<file path="src/rtl/keccak_pkg.sv">
// Shared types and helpers for the keccak message packer.
// Lane 0 is the most significant byte of the word handed to the core.
package keccak_pkg;

    typedef enum logic [1:0] {
        ACCUM      = 2'd0,
        EMIT       = 2'd1,
        EMIT_LAST  = 2'd2,
        EMIT_EMPTY = 2'd3
    } pk_state_t;

    localparam int BYTE_W = 8;

    // Bit offset of the byte lane selected by idx; lane 0 sits at the top.
    function automatic int lane_off(input int bpw, input int idx);
        return BYTE_W * (bpw - 1 - idx);
    endfunction

endpackage

</file>
<file path="src/rtl/keccak_msg_packer.sv">
// Packs a framed byte stream into BYTES_PER_WORD-wide words for the keccak core,
// always closing a message with a word that has is_last=1 (possibly empty).
module keccak_msg_packer
    import keccak_pkg::*;
#(
    parameter int BYTES_PER_WORD = 4,
    parameter int CNT_W          = 16,
    localparam int BN_W          = $clog2(BYTES_PER_WORD)
) (
    input  logic                          clk,
    input  logic                          reset,
    input  logic [7:0]                    s_data,
    input  logic                          s_valid,
    input  logic                          s_last,
    input  logic                          s_empty,
    output logic                          s_ready,
    output logic [8*BYTES_PER_WORD-1:0]   in,
    output logic                          in_ready,
    output logic                          is_last,
    output logic [BN_W-1:0]               byte_num,
    input  logic                          buffer_full,
    output logic [CNT_W-1:0]              msg_bytes,
    output logic                          msg_done
);

    localparam int WORD_W = BYTE_W * BYTES_PER_WORD;

    pk_state_t          state_q, state_d;
    logic [BN_W-1:0]    idx_q, idx_d;
    logic [WORD_W-1:0]  word_q, word_d;
    logic               pend_q, pend_d;
    logic               last_q, last_d;
    logic [BN_W-1:0]    bn_q, bn_d;
    logic [CNT_W-1:0]   cnt_q, cnt_d;
    logic               first_q, first_d;
    logic               done_q, done_d;
    logic               accept;
    logic               emitting;

    // s_ready is forced low while reset is held, independent of state.
    assign s_ready  = reset && (state_q == ACCUM);
    assign accept   = s_valid && s_ready;
    assign emitting = (state_q != ACCUM);
    assign in_ready = emitting && !buffer_full;

    assign in        = word_q;
    assign is_last   = last_q;
    assign byte_num  = bn_q;
    assign msg_bytes = cnt_q;
    assign msg_done  = done_q;

    always_ff @(posedge clk or negedge reset) begin
        if (!reset) begin
            state_q <= ACCUM;
            idx_q   <= '0;
            word_q  <= '0;
            pend_q  <= 1'b0;
            last_q  <= 1'b0;
            bn_q    <= '0;
            cnt_q   <= '0;
            first_q <= 1'b1;
            done_q  <= 1'b0;
        end else begin
            state_q <= state_d;
            idx_q   <= idx_d;
            word_q  <= word_d;
            pend_q  <= pend_d;
            last_q  <= last_d;
            bn_q    <= bn_d;
            cnt_q   <= cnt_d;
            first_q <= first_d;
            done_q  <= done_d;
        end
    end

    always_comb begin
        state_d = state_q;
        idx_d   = idx_q;
        word_d  = word_q;
        pend_d  = pend_q;
        last_d  = last_q;
        bn_d    = bn_q;
        cnt_d   = cnt_q;
        first_d = first_q;
        done_d  = 1'b0;

        case (state_q)
            ACCUM: begin
                if (accept) begin
                    if (s_last && s_empty) begin
                        // Empty close: no byte written; a mid-word s_empty closes the partial word.
                        last_d = 1'b1;
                        if (idx_q == '0) begin
                            state_d = EMIT_EMPTY;
                            bn_d    = '0;
                            if (first_q) cnt_d = '0;
                        end else begin
                            state_d = EMIT_LAST;
                            bn_d    = idx_q;
                        end
                    end else begin
                        word_d[lane_off(BYTES_PER_WORD, int'(idx_q)) +: BYTE_W] = s_data;
                        idx_d   = idx_q + BN_W'(1);
                        first_d = 1'b0;
                        if (first_q)      cnt_d = CNT_W'(1);
                        else if (!(&cnt_q)) cnt_d = cnt_q + CNT_W'(1);
                        if (idx_q == BN_W'(BYTES_PER_WORD - 1)) begin
                            state_d = EMIT;
                            pend_d  = s_last;
                            last_d  = 1'b0;
                            bn_d    = '0;
                        end else if (s_last) begin
                            state_d = EMIT_LAST;
                            last_d  = 1'b1;
                            bn_d    = idx_q + BN_W'(1);
                        end
                    end
                end
            end

            EMIT: begin
                if (!buffer_full) begin
                    word_d = '0;
                    idx_d  = '0;
                    pend_d = 1'b0;
                    if (pend_q) begin
                        // A full final word still needs the empty closing word.
                        state_d = EMIT_EMPTY;
                        last_d  = 1'b1;
                        bn_d    = '0;
                    end else begin
                        state_d = ACCUM;
                    end
                end
            end

            EMIT_LAST, EMIT_EMPTY: begin
                if (!buffer_full) begin
                    state_d = ACCUM;
                    word_d  = '0;
                    idx_d   = '0;
                    last_d  = 1'b0;
                    bn_d    = '0;
                    first_d = 1'b1;
                    done_d  = 1'b1;
                end
            end

            default: state_d = ACCUM;
        endcase
    end

endmodule

</file>
<file path="config.mk">
export PLATFORM = asap7
export DESIGN_NAME = keccak_msg_packer
export DESIGN_NICKNAME = d
export VERILOG_FILES = /design/src/rtl/keccak_pkg.sv /design/src/rtl/keccak_msg_packer.sv
export SDC_FILE = /design/constraint.sdc
export NUM_CORES = 1
export LEC_CHECK = 0
export BUFFER_PORTS_ARGS = -buffer_cell BUFx2_ASAP7_75t_R
export CORE_MARGIN = 0.75
export CORE_UTILIZATION = 37
export CORNER = BC
export CTS_BUF_LIST = BUFx4_ASAP7_75t_R
export DETAILED_ROUTE_END_ITERATION = 10
export PLACE_DENSITY = 0.6
export SLEW_MARGIN = 5
export SYNTH_ARGS = -nofsm -noshare
export SYNTH_HDL_FRONTEND = slang
export SYNTH_SLANG_ARGS = --single-unit
export TNS_END_PERCENT = 50
</file>
<file path="constraint.sdc">
# times in ps, capacitances in fF
create_clock -name clk -period 640 [get_ports clk]
set_input_delay 0 -clock clk [delete_from_list [all_inputs] [get_ports clk]]
set_output_delay 0 -clock clk [all_outputs]
set_load 10 [all_outputs]
</file>
* Word level (Yosys, flattened, before mapping) *
Index checks and enable logic that the tools add are counted.

storage, ports and cells
  register bits = 58
  input port bits = 14
  logic and storage cells = 97

cells by class
  $add $sub $neg = 4
  equality and inequality tests = 15
  shift-type cells = 2
  muxes and demuxes = 48
  reduce and logical (&&, ||, !) cells = 19

operator list
  cell                                                                      number
  32-bit two-way mux                                                        3
  16-bit two-way mux                                                        5
  32-bit case mux with 2 select lines                                       1
  6-bit negation with 33-bit output                                         1
  8-bit by 33-bit variable shift with 32-bit output (first input constant)  1
  8-bit by 33-bit indexed part select with 32-bit output                    1
  32-bit bitwise mux                                                        1
  2-bit two-way mux                                                         16
  16-bit by 1-bit adder with 16-bit output (second input constant)          1
  1-bit two-way mux                                                         16
  2-bit != test (second input constant)                                     8
  16-bit AND reduction                                                      1
  5-bit AND reduction                                                       3
  2-bit case mux with 3 select lines                                        2
  4-bit AND reduction                                                       2
  2-bit equality test (second input constant)                               3
  2-bit nonzero test                                                        3
  1-bit logical AND                                                         4
  2-bit logical NOT                                                         2
  2-bit by 1-bit != test with 1-bit output (second input constant)          2
  4-bit by 2-bit != test with 1-bit output (second input constant)          1
  1-bit case mux with 2 select lines                                        2
  2-bit case mux with 2 select lines                                        1
  1-bit case mux with 3 select lines                                        1
  other kinds (7)                                                           7

* Longest topological paths before layout *
Gate-level depths: netlist of run 1.

  word-level depth = 7
  depth in mapped cells = 8
  gate-level depth less buffers = 5

* Worst setup path after synthesis of run 1 *
OpenSTA, ideal clock, no wires.

  path type = reg2reg
  from = reg state_q[1]
  to = reg word_q[10] (netlist: in[10])
  arrival time = 213.5 ps
  required time = 634.1 ps
  path slack = 420.5 ps
  stages on the path, launching flop included = 7
  path buffers = 1
  cell sequence = DFFASRHQNx1 -> BUFx3 -> AND2x2 -> NOR2x1 -> NOR2x1 -> AO21x1 -> AO32x1

on the way
  word-level cells in the longest chain between the ends = 5

RTL lines
  item                                                                        RTL line                 RTL
  start, declared                                                             keccak_msg_packer.sv:28  pk_state_t state_q, state_d;
  start signal, assigned                                                      keccak_msg_packer.sv:64  state_q <= state_d;
  parallel branches: the longest is 5 deep, another holds 3-bit OR reduction  n/a
  end signal, assigned                                                        keccak_msg_packer.sv:66  word_q <= word_d;
  end, declared                                                               keccak_msg_packer.sv:30  logic [WORD_W-1:0] word_q, word_d;

Several ways; the timed one is not identified.
A chain may end at the register's enable or synchronous reset.

* Worst setup path in the final report of run 1 *
  from = reg state_q[1]
  to = reg word_q[20] (netlist: in[20])

Same word-level chain as after synthesis.

==> impl_metrics.ini, run 1 <==
[run_status]
status = finished with violations
violations = negative hold slack

[layout]
num-nets-final = 468
antenna_cells = 0
final_util_pct = 49.4
area_delta_synth_final_pct = 29.7
drive_gt1_share_pct = 35.3

[worst_hold_path]
hold_class = input pin to async pin

[clock_tree]
cts_made_buffers = 9
postCtsHoldBufs = 41
htree_levels = 3
cts_resized = 0
cts_sinks = 58
insertion_delay_ps = 46
postCtsSetupRepairBufs = 0
cts_max_path_buffers = 2
cts_root_buf = BUFx4
clk_transition_reported_paths_ps = 19
cts_tree = built

[worst_setup_path]
crit_path_cell_trace = AND4x1, AND2x2, NOR2x1, AO21x1, AO32x1, BUFx2
cp_slowest_cell = DFFASRHQNx1
reg2regPathDepth = 6
criticalPathCategory = flip-flop to flip-flop
reg2reg_slack_ps = 353
r2r-start = state_q[1]
cp_data_required_time_ps = 685
critical_path.max_stage_delay_ps = 74
end_kind = flip-flop
startpoint_type = flip-flop
cp.arrival_ps = 332
worst-path-max-fanout = 35
regToRegEndpoint = in[20]

[yosys]
syn-cell-area_um2 = 43.3
ys_ff_latch = 58
synth_comb_area_leader = compound AO/OA/AOI/OAI gates
synthCells = 292
ys_warn_count = 1
synthSimpleGateAreaFrac_pct = 17.1
synth-adder-area-share_pct = 0
synth_area_per_cell_um2 = 0.148
synth_compound_area_share_pct = 21.7
ys_seq_area_share_pct = 50.8
synth.distinct_cells = 38
synth_xor_area_share_pct = 0.741

[placement]
place_ws_ps = 374
io_buffers = 67
place_hpwl_um = 662
routabilityCongestion = 0.544

[global_routing]
grt_pass1_wl_um = 1580
grt_max_degree = 60
grt_overflow = 0
grt_pass1_vias = 3284
grt_use_total_pct = 8.11

[sta]
skew_ps = 3.22
finalCritPeriodShare_pct = 44.8
hold_slack_ps = -3.74
rsz0062_at_grt = false
tightest_slew_ps = 144
min_period_ps = 287
fmax_mhz = 3480
drv_slew = 0
finalSetupViolCount = 0
setup_tns_ps = 0
setup_slack_ps = 353
slew-limit-headroom_pct = 54.9
hold_violations = 9

[routing]
dr_wl_m4_um = 86
dr.first_iter.drc_count = 119
wirelength_um = 974
drt-m2-wl_um = 342
wl_m3_um = 512
routed-via-count = 3476
drtPass1Iterations = 4
wl_per_cell_um = 1.81
viasPerCell = 6.47
antenna_left = 0
drc = 0

[pwr]
fin_total_pwr_uw = 448
powerDensity_nw_per_um2 = 7980
ir_drop_v = 0.00287
seqPwrFrac_pct = 32.5
power_switching_uw = 225
power.share.switching_pct = 50.2
intPower_uw = 223
p_comb_share_pct = 44.7
leakagePower_uw = 0.0259
clkPwrFrac_pct = 22.8

[die]
io_pins = 68
die_w_um = 12.3
placeableCoreArea_um2 = 114
die_y_um = 12.3
rows = 39
die_area_um2 = 152
initial_utilization_pct = 38.1

[job]
maxCapViolations = 0
-- flip-flops by register name, summed over array words and instances, names as in the netlist --
| signal | flops |
|---|---|
| is_last | 1 |
| pend_q | 1 |
| byte_num | 2 |
| state_q | 2 |
| idx_q | 2 |
| first_q | 1 |
| in | 32 |
| msg_bytes | 16 |
| msg_done | 1 |
-- area by class of cell --
| cell class | count | area (µm²) |
|---|---|---|
| inverters | 61 | 2.67 |
| tie cells | 58 | 2.54 |
| multi-input cells | 157 | 17.1 |
| clock inverters | 7 | 0.642 |
| clock buffers | 9 | 0.919 |
| repair buffers | 109 | 7.96 |
| fillers | 617 | 57.6 |
| flip-flops and latches | 58 | 22.0 |
| well taps | 78 | 2.27 |
-- routing by layer --
metal | global-route usage (%) | share of wire, % | vias to the layer above
M1 | - | - | 1290
M2 | 17.7 | 35 | 1925
M3 | 16.7 | 53 | 213
M4 | 2.59 | 8.8 | 48
M5 | 2.66 | 3.4 | 0
M6 | 0 | 0 | 0
M7 | 0 | 0 | -
-- Yosys cell counts, drive strengths merged --
cell type  number  share of area, %
AO21           15               3.0
OR3            21               4.6
AND5            2              0.94
OA21           10               2.4
AND2            8               1.6
NAND2           3              0.61
AND4            5               1.2
AOI21           2              0.54
AOI211          5               2.0
XNOR2           2              0.74
OAI21           6               1.6
AO32           36               9.7
OAI22           2              0.67
DFFASRHQN      58                51
AO22            1              0.30
AOI22           2              0.67
AOI221          1              0.47
NOR3            1              0.67
AND3            6               1.2
BUF            15               3.3
OR2             5               1.1
OR4             4              0.98
NOR2           17               3.6
TIEHI           1              0.10
INV            61               6.2
NAND3           1              0.37
OR5             1              0.27
AO221           1              0.34
-- cells by family after synthesis --
kind of cell              after synthesis
xor gates and xnor gates                2
buffers and inverters                  76
other                                   1
DFF                                    58
and+or+nand+nor                        74
AOI/OAI and AO/OA                      81
-- layout by cell type, fill, tap and decap left out, types with 2 or more instances in the layout --
| master | count |
|---|---|
| AND2x2 | 8 |
| AND3x1 | 6 |
| AND4x1 | 5 |
| AO21x1 | 15 |
| AO32x1 | 36 |
| AOI211x1 | 5 |
| AOI21x1 | 2 |
| AOI22x1 | 2 |
| BUFx2 | 108 |
| BUFx4 | 9 |
| DFFASRHQNx1 | 58 |
| INVx1 | 61 |
| INVx4 | 2 |
| INVx5 | 4 |
| NAND2x1 | 3 |
| NOR2x1 | 16 |
| OA21x2 | 10 |
| OAI21x1 | 6 |
| OAI22x1 | 2 |
| OR2x2 | 4 |
| OR3x1 | 13 |
| OR3x2 | 6 |
| OR3x4 | 2 |
| OR4x1 | 3 |
| TIEHIx1 | 58 |
| XNOR2x2 | 2 |
-- how the worst max path moves through the flow --
stage / startpoint / to / slack [ps]
floorplan: state_q[1] / in[10] / 421
global placement: state_q[1] / in[11] / 378
finish: state_q[1] / in[20] / 353
CTS: state_q[1] / in[17] / 361
detailed placement: state_q[1] / in[10] / 374
global route: state_q[1] / in[20] / 347
-- worst max-delay path, delay by kind of cell (launching register included) --
kind	cells	cell delay, ps
AO/OA/AOI/OAI	2	60
AND/OR/NAND/NOR	3	125
flip-flops	1	74
buffers and inverters	1	14
-- through the flow --
stage | area, µm² | std cells
floorplan | 45.8 | 349
global placement | 51.6 | 480
detailed placement | 51.6 | 480
CTS | 56.1 | 537
global route | 56.1 | 537
finish | 56.1 | 537
-- power groups by stage --
stage                     logic [µW]  clock network, µW  registers (µW)
after detailed placement         194                  0             148
after global routing             207                108             148
after floorplan                  183                  0             131
after CTS                        201                103             146
after global placement           193                  0             148
final                            200                102             146
Power figures use the tool's default switching activity.
==> run 2: changes to the inputs <==
==> constraint.sdc (replaced) <==
# times in ps, capacitances in fF
create_clock -name clk -period 270 [get_ports clk]
set_input_delay 0 -clock clk [delete_from_list [all_inputs] [get_ports clk]]
set_output_delay 0 -clock clk [all_outputs]
set_load 10 [all_outputs]
==> run 2 against run 1 <==
- the flow still finishes with violations (negative hold slack)
- via count is the same
- die area unchanged
- critical path type unchanged
- wire length shrank 1.5%
- clock skew rose by 0.079 ps
- sequential share of layout area shrank 0.44 points
==> impl_metrics.ini, run 2 (synthesized netlist as in run 1, its figures left out) <==
[clock_tree]
cts_max_path_buffers = 2
clk_transition_reported_paths_ps = 18
cts_tree = built
htree_levels = 3
cts_root_buf = BUFx4
cts_sinks = 58
insertion_delay_ps = 47
cts_made_buffers = 9

[job]
maxCapViolations = 0

[worst_setup_path]
worst-path-buf-inv = 0
end_kind = flip-flop
crit_start = msg_bytes[1]
r2r-start = msg_bytes[1]
regToRegEndpoint = msg_bytes[6]
cp_slowest_cell = OR5x1
reg2reg_slack_ps = 30
cp.arrival_ps = 272
worstSetupEndpoint = msg_bytes[6]
cp.depth = 5
criticalPathCategory = flip-flop to flip-flop
reg2regPathDepth = 5
cp_data_required_time_ps = 302
crit_path_cell_trace = OR5x1, NOR3x2, AND5x2, AOI211x1, AOI21x1
critical_path.max_stage_delay_ps = 59
worst-path-max-fanout = 16
critPathTopFamily = simple AND/OR/NAND/NOR gates
startpoint_type = flip-flop

[layout]
largest_reg_flops = 32
final_cell_mix = BUFx2 (108), INVx1 (61), DFFASRHQNx1 (58), TIEHIx1 (58), AO32x1 (36)
area_delta_synth_final_pct = 31.2
antenna_cells = 0
drive_gt1_share_pct = 36.0
num-nets-final = 473
fill_cells = 622
final_common_cell = BUFx2

[routing]
dr.first_iter.drc_count = 48
viasPerCell = 6.41
antenna_left = 0
drc = 0
wirelength_um = 959
drtPass1Iterations = 3
dr_wl_m4_um = 83
wl_per_cell_um = 1.77
highest_layer = M5
routed-via-count = 3476
drt-m2-wl_um = 359
wl_m3_um = 478

[run_status]
violations = negative hold slack
status = finished with violations

[sta]
min_period_ps = 240
slew-limit-headroom_pct = 46.7
setup_tns_ps = 0
tightest_slew_ps = 171
finalSetupViolCount = 0
fmax_mhz = 4170
finalCritPeriodShare_pct = 88.8
hold_violations = 4
drv_slew = 0
rsz0062_at_grt = false
hold_slack_ps = -11.6
skew_ps = 3.30

[pwr]
powerDensity_nw_per_um2 = 19000
ir_drop_v = 0.00622
leakagePower_uw = 0.0264

[die]
die_y_um = 12.3
initial_utilization_pct = 38.1
die_w_um = 12.3
placeableCoreArea_um2 = 114
die_area_um2 = 152
io_pins = 68
rows = 39

[global_routing]
grt_pass1_vias = 3331
grt_pass1_wl_um = 1580
grt_max_degree = 60
grt_use_total_pct = 8.09
grt_overflow = 0

[placement]
place_hpwl_um = 662
routabilityCongestion = 0.557
io_buffers = 67

[worst_hold_path]
hold_class = input pin to async pin
==> run 2: cell types whose count changed in the layout (fill, tap and decap cells not counted), sizes merged <==
cell	before	now
INV	68	67
BUF	118	123
CKINVDC	0	1
==> run 2: area by class of cell <==
| type | instances | area [µm²] | share of cell area [%] |
|---|---|---|---|
| flip-flops and latches | 58 | 22.0 | 38.7 |
| multi-input cells | 157 | 17.1 | 30.2 |
| repair buffers | 114 | 8.40 | 14.8 |
| inverters | 61 | 2.67 | 4.70 |
| tie cells | 58 | 2.54 | 4.47 |
| well taps | 78 | 2.27 | 4.01 |
| clock buffers | 9 | 0.919 | 1.62 |
| clock inverters | 7 | 0.846 | 1.49 |
==> run 2: per-layer routing <==
| metal | global-route usage, % | up-vias |
|---|---|---|
| M4 | 2.57 | 47 |
| M6 | 0 | 0 |
| M7 | 0 | - |
| M3 | 16.0 | 205 |
| M1 | - | 1300 |
| M5 | 2.88 | 0 |
| M2 | 18.3 | 1924 |
==> run 2: worst register-to-register path: cells and delay by family (launching register included) <==
kind | cells | stage delay [ps]
flip-flops | 1 | 57
AO/OA/AOI/OAI | 2 | 38
AND/OR/NAND/NOR | 3 | 131
==> run 2: timing repair <==
action / 4_1_cts / 5_1_grt
setup buffers: 0 / 0
hold buffers: 41 / 0
hold endpoints to repair: 96 / 0
setup endpoints to repair: 0 / 0
resized for setup: 0 / 0
==> run 2: worst min path at each step <==
stage           startpoint       to  slack [ps]  cells after the start
2_1_floorplan        reset  first_q         -26                      0
3_3_place_gp   buffer_full  first_q          12                      2
3_5_place_dp   buffer_full  first_q          12                      2
4_1_cts              reset   pend_q           4                      3
5_1_grt              reset   pend_q           3                      3
6_report             reset   pend_q         -12                      3
==> run 2: stage by stage <==
| step | total power (µW) | util (%) | instances | instance area (µm²) | worst slack [ps] |
|---|---|---|---|---|---|
| floorplan | 743 | - | 349 | 45.8 | 50.5 |
| global placement | 822 | 45.7 | 485 | 52.0 | 35.7 |
| detailed placement | 824 | 45.7 | 485 | 52.0 | 33.3 |
| CTS | 1080 | 49.9 | 542 | 56.8 | 30.3 |
| global route | 1120 | 49.9 | 542 | 56.8 | 22.3 |
| finish | 1080 | 49.9 | 542 | 56.8 | 30.1 |
==> run 2: power breakdown <==
group	total (µW)	switching, µW	internal [µW]	leakage [µW]
clock	244	146	97.7	0.00117
sequential	331	51.4	279	0.00592
combinational	503	340	163	0.0193
==> run 3: changes to the inputs <==
--- a/config.mk
+++ b/config.mk
@@ -9,9 +9,9 @@
 export CORE_MARGIN = 0.75
 export CORE_UTILIZATION = 37
 export CORNER = BC
-export CTS_BUF_LIST = BUFx4_ASAP7_75t_R
 export DETAILED_ROUTE_END_ITERATION = 10
 export PLACE_DENSITY = 0.6
+export SKIP_CTS_REPAIR_TIMING = 1
 export SLEW_MARGIN = 5
 export SYNTH_ARGS = -nofsm -noshare
 export SYNTH_HDL_FRONTEND = slang
==> run 3 against run 2 <==
- the flow still finishes with violations (negative hold slack)
- critical path depth is the same
- setup slack lost 0.36 ps
- register-to-register slack is essentially flat
- sequential power is essentially flat
- clock-buffer cell count is the same
- critical path type unchanged
- maximum frequency shrank 0.15%
==> impl_metrics.ini, run 3 (synthesized netlist as in run 1, its figures left out) <==
[worst_setup_path]
cp_data_required_time_ps = 302
cp.arrival_ps = 272
startpoint_type = flip-flop
criticalPathCategory = flip-flop to flip-flop
worst-path-max-fanout = 16
cp_slowest_cell = OR5x1
end_kind = flip-flop
critical_path.max_stage_delay_ps = 59
crit_path_cell_trace = OR5x1, NOR3x2, AND5x2, AOI211x1, AOI21x1
r2r-start = msg_bytes[1]
crit_start = msg_bytes[1]

[routing]
routed-via-count = 3506
drtPass1Iterations = 3
dr_wl_m4_um = 83
dr.first_iter.drc_count = 75
drc = 0
wl_per_cell_um = 1.78
wl_m3_um = 476
drt-m2-wl_um = 369
antenna_left = 0
viasPerCell = 6.47
wirelength_um = 965

[global_routing]
grt_pass1_wl_um = 1510
grt_max_degree = 60
grt_pass1_vias = 3100
grt_use_total_pct = 7.78
grt_overflow = 0

[sta]
min_period_ps = 240
skew_ps = 3.03
finalCritPeriodShare_pct = 89.0
rsz0062_at_grt = false
finalSetupViolCount = 0
fmax_mhz = 4160
hold_violations = 5
slew-limit-headroom_pct = 52.0
setup_slack_ps = 29.8
hold_slack_ps = -7.70
setup_tns_ps = 0
drv_slew = 0
tightest_slew_ps = 154

[pwr]
leakagePower_uw = 0.0264
ir_drop_v = 0.00622
powerDensity_nw_per_um2 = 18900

[die]
die_area_um2 = 152
initial_utilization_pct = 38.1
die_y_um = 12.3
io_pins = 68
rows = 39
die_w_um = 12.3
placeableCoreArea_um2 = 114

[placement]
place_hpwl_um = 662
place_ws_ps = 33.3
routabilityCongestion = 0.557
placed_cells = 485
io_buffers = 67

[clock_tree]
insertion_delay_ps = 46
htree_levels = 3
cts_max_path_buffers = 2
cts_tree = built
clk_transition_reported_paths_ps = 18
cts_root_buf = BUFx4
cts_sinks = 58
cts_made_buffers = 9

[layout]
layout.cells.non_filler = 542
fill_cells = 624
final_cell_mix = BUFx2 (108), INVx1 (61), DFFASRHQNx1 (58), TIEHIx1 (58), AO32x1 (36)
largest_reg_flops = 32
antenna_cells = 0
drive_gt1_share_pct = 36.0
num-nets-final = 473
final_common_cell = BUFx2
area_delta_synth_final_pct = 31.2

[job]
maxCapViolations = 0

[run_status]
violations = negative hold slack
status = finished with violations

[worst_hold_path]
hold_class = input pin to async pin
[run 3: cell counts in the layout (fill, tap and decap cells not counted)]
No cell type changed its count.
[run 3: stage by stage]
step	hold slack, ps	power, µW	utilization [%]	instance area (µm²)
floorplan	-25.8	743	-	45.8
global placement	12.3	822	45.7	52.0
detailed placement	12.3	824	45.7	52.0
CTS	-38.4	1070	47.3	53.8
global route	-4.49	1110	49.9	56.8
finish	-7.70	1080	49.9	56.8
[run 3: critical path: cells and delay by family, from the launching register on]
| family | cells | cell delay [ps] |
|---|---|---|
| simple gates | 3 | 129 |
| flops | 1 | 57 |
| compound gates | 2 | 37 |
[run 3: worst paths after layout]
| path | cells after the start | to | slack (ps) |
|---|---|---|---|
| setup / recovery | 5 | msg_bytes[6] | 30 |
| hold / removal | 3 | is_last | -8 |
| setup reg to reg | 5 | msg_bytes[6] | 30 |
| hold reg to reg | 1 | is_last | 40 |
| max in group asynchronous | 3 | first_q | 206 |
| min in group clk | 5 | pend_q | 4 |
[run 3: per-layer routing]
layer | track usage [%] | share of wire, %
M7 | 0 | 0
M6 | 0 | 0
M5 | 2.90 | 3.7
M4 | 2.62 | 8.6
M3 | 15.1 | 49
M2 | 17.7 | 38
[run 3: final cells by class]
type	instances	area, µm²	area share [%]
clock buffer	9	0.919	1.62
timing repair buffer	114	8.40	14.8
clock inverter	7	0.846	1.49
multi-input combinational	157	17.1	30.2
tap	78	2.27	4.01
tie	58	2.54	4.47
inverter	61	2.67	4.70
sequential	58	22.0	38.7
[run 3: power breakdown]
part	switching [µW]	total (µW)	internal, µW	leakage [µW]
logic	340	502	162	0.0193
clock network	146	243	97.6	0.00117
registers	51.0	330	279	0.00592
total	537	1080	539	0.0264
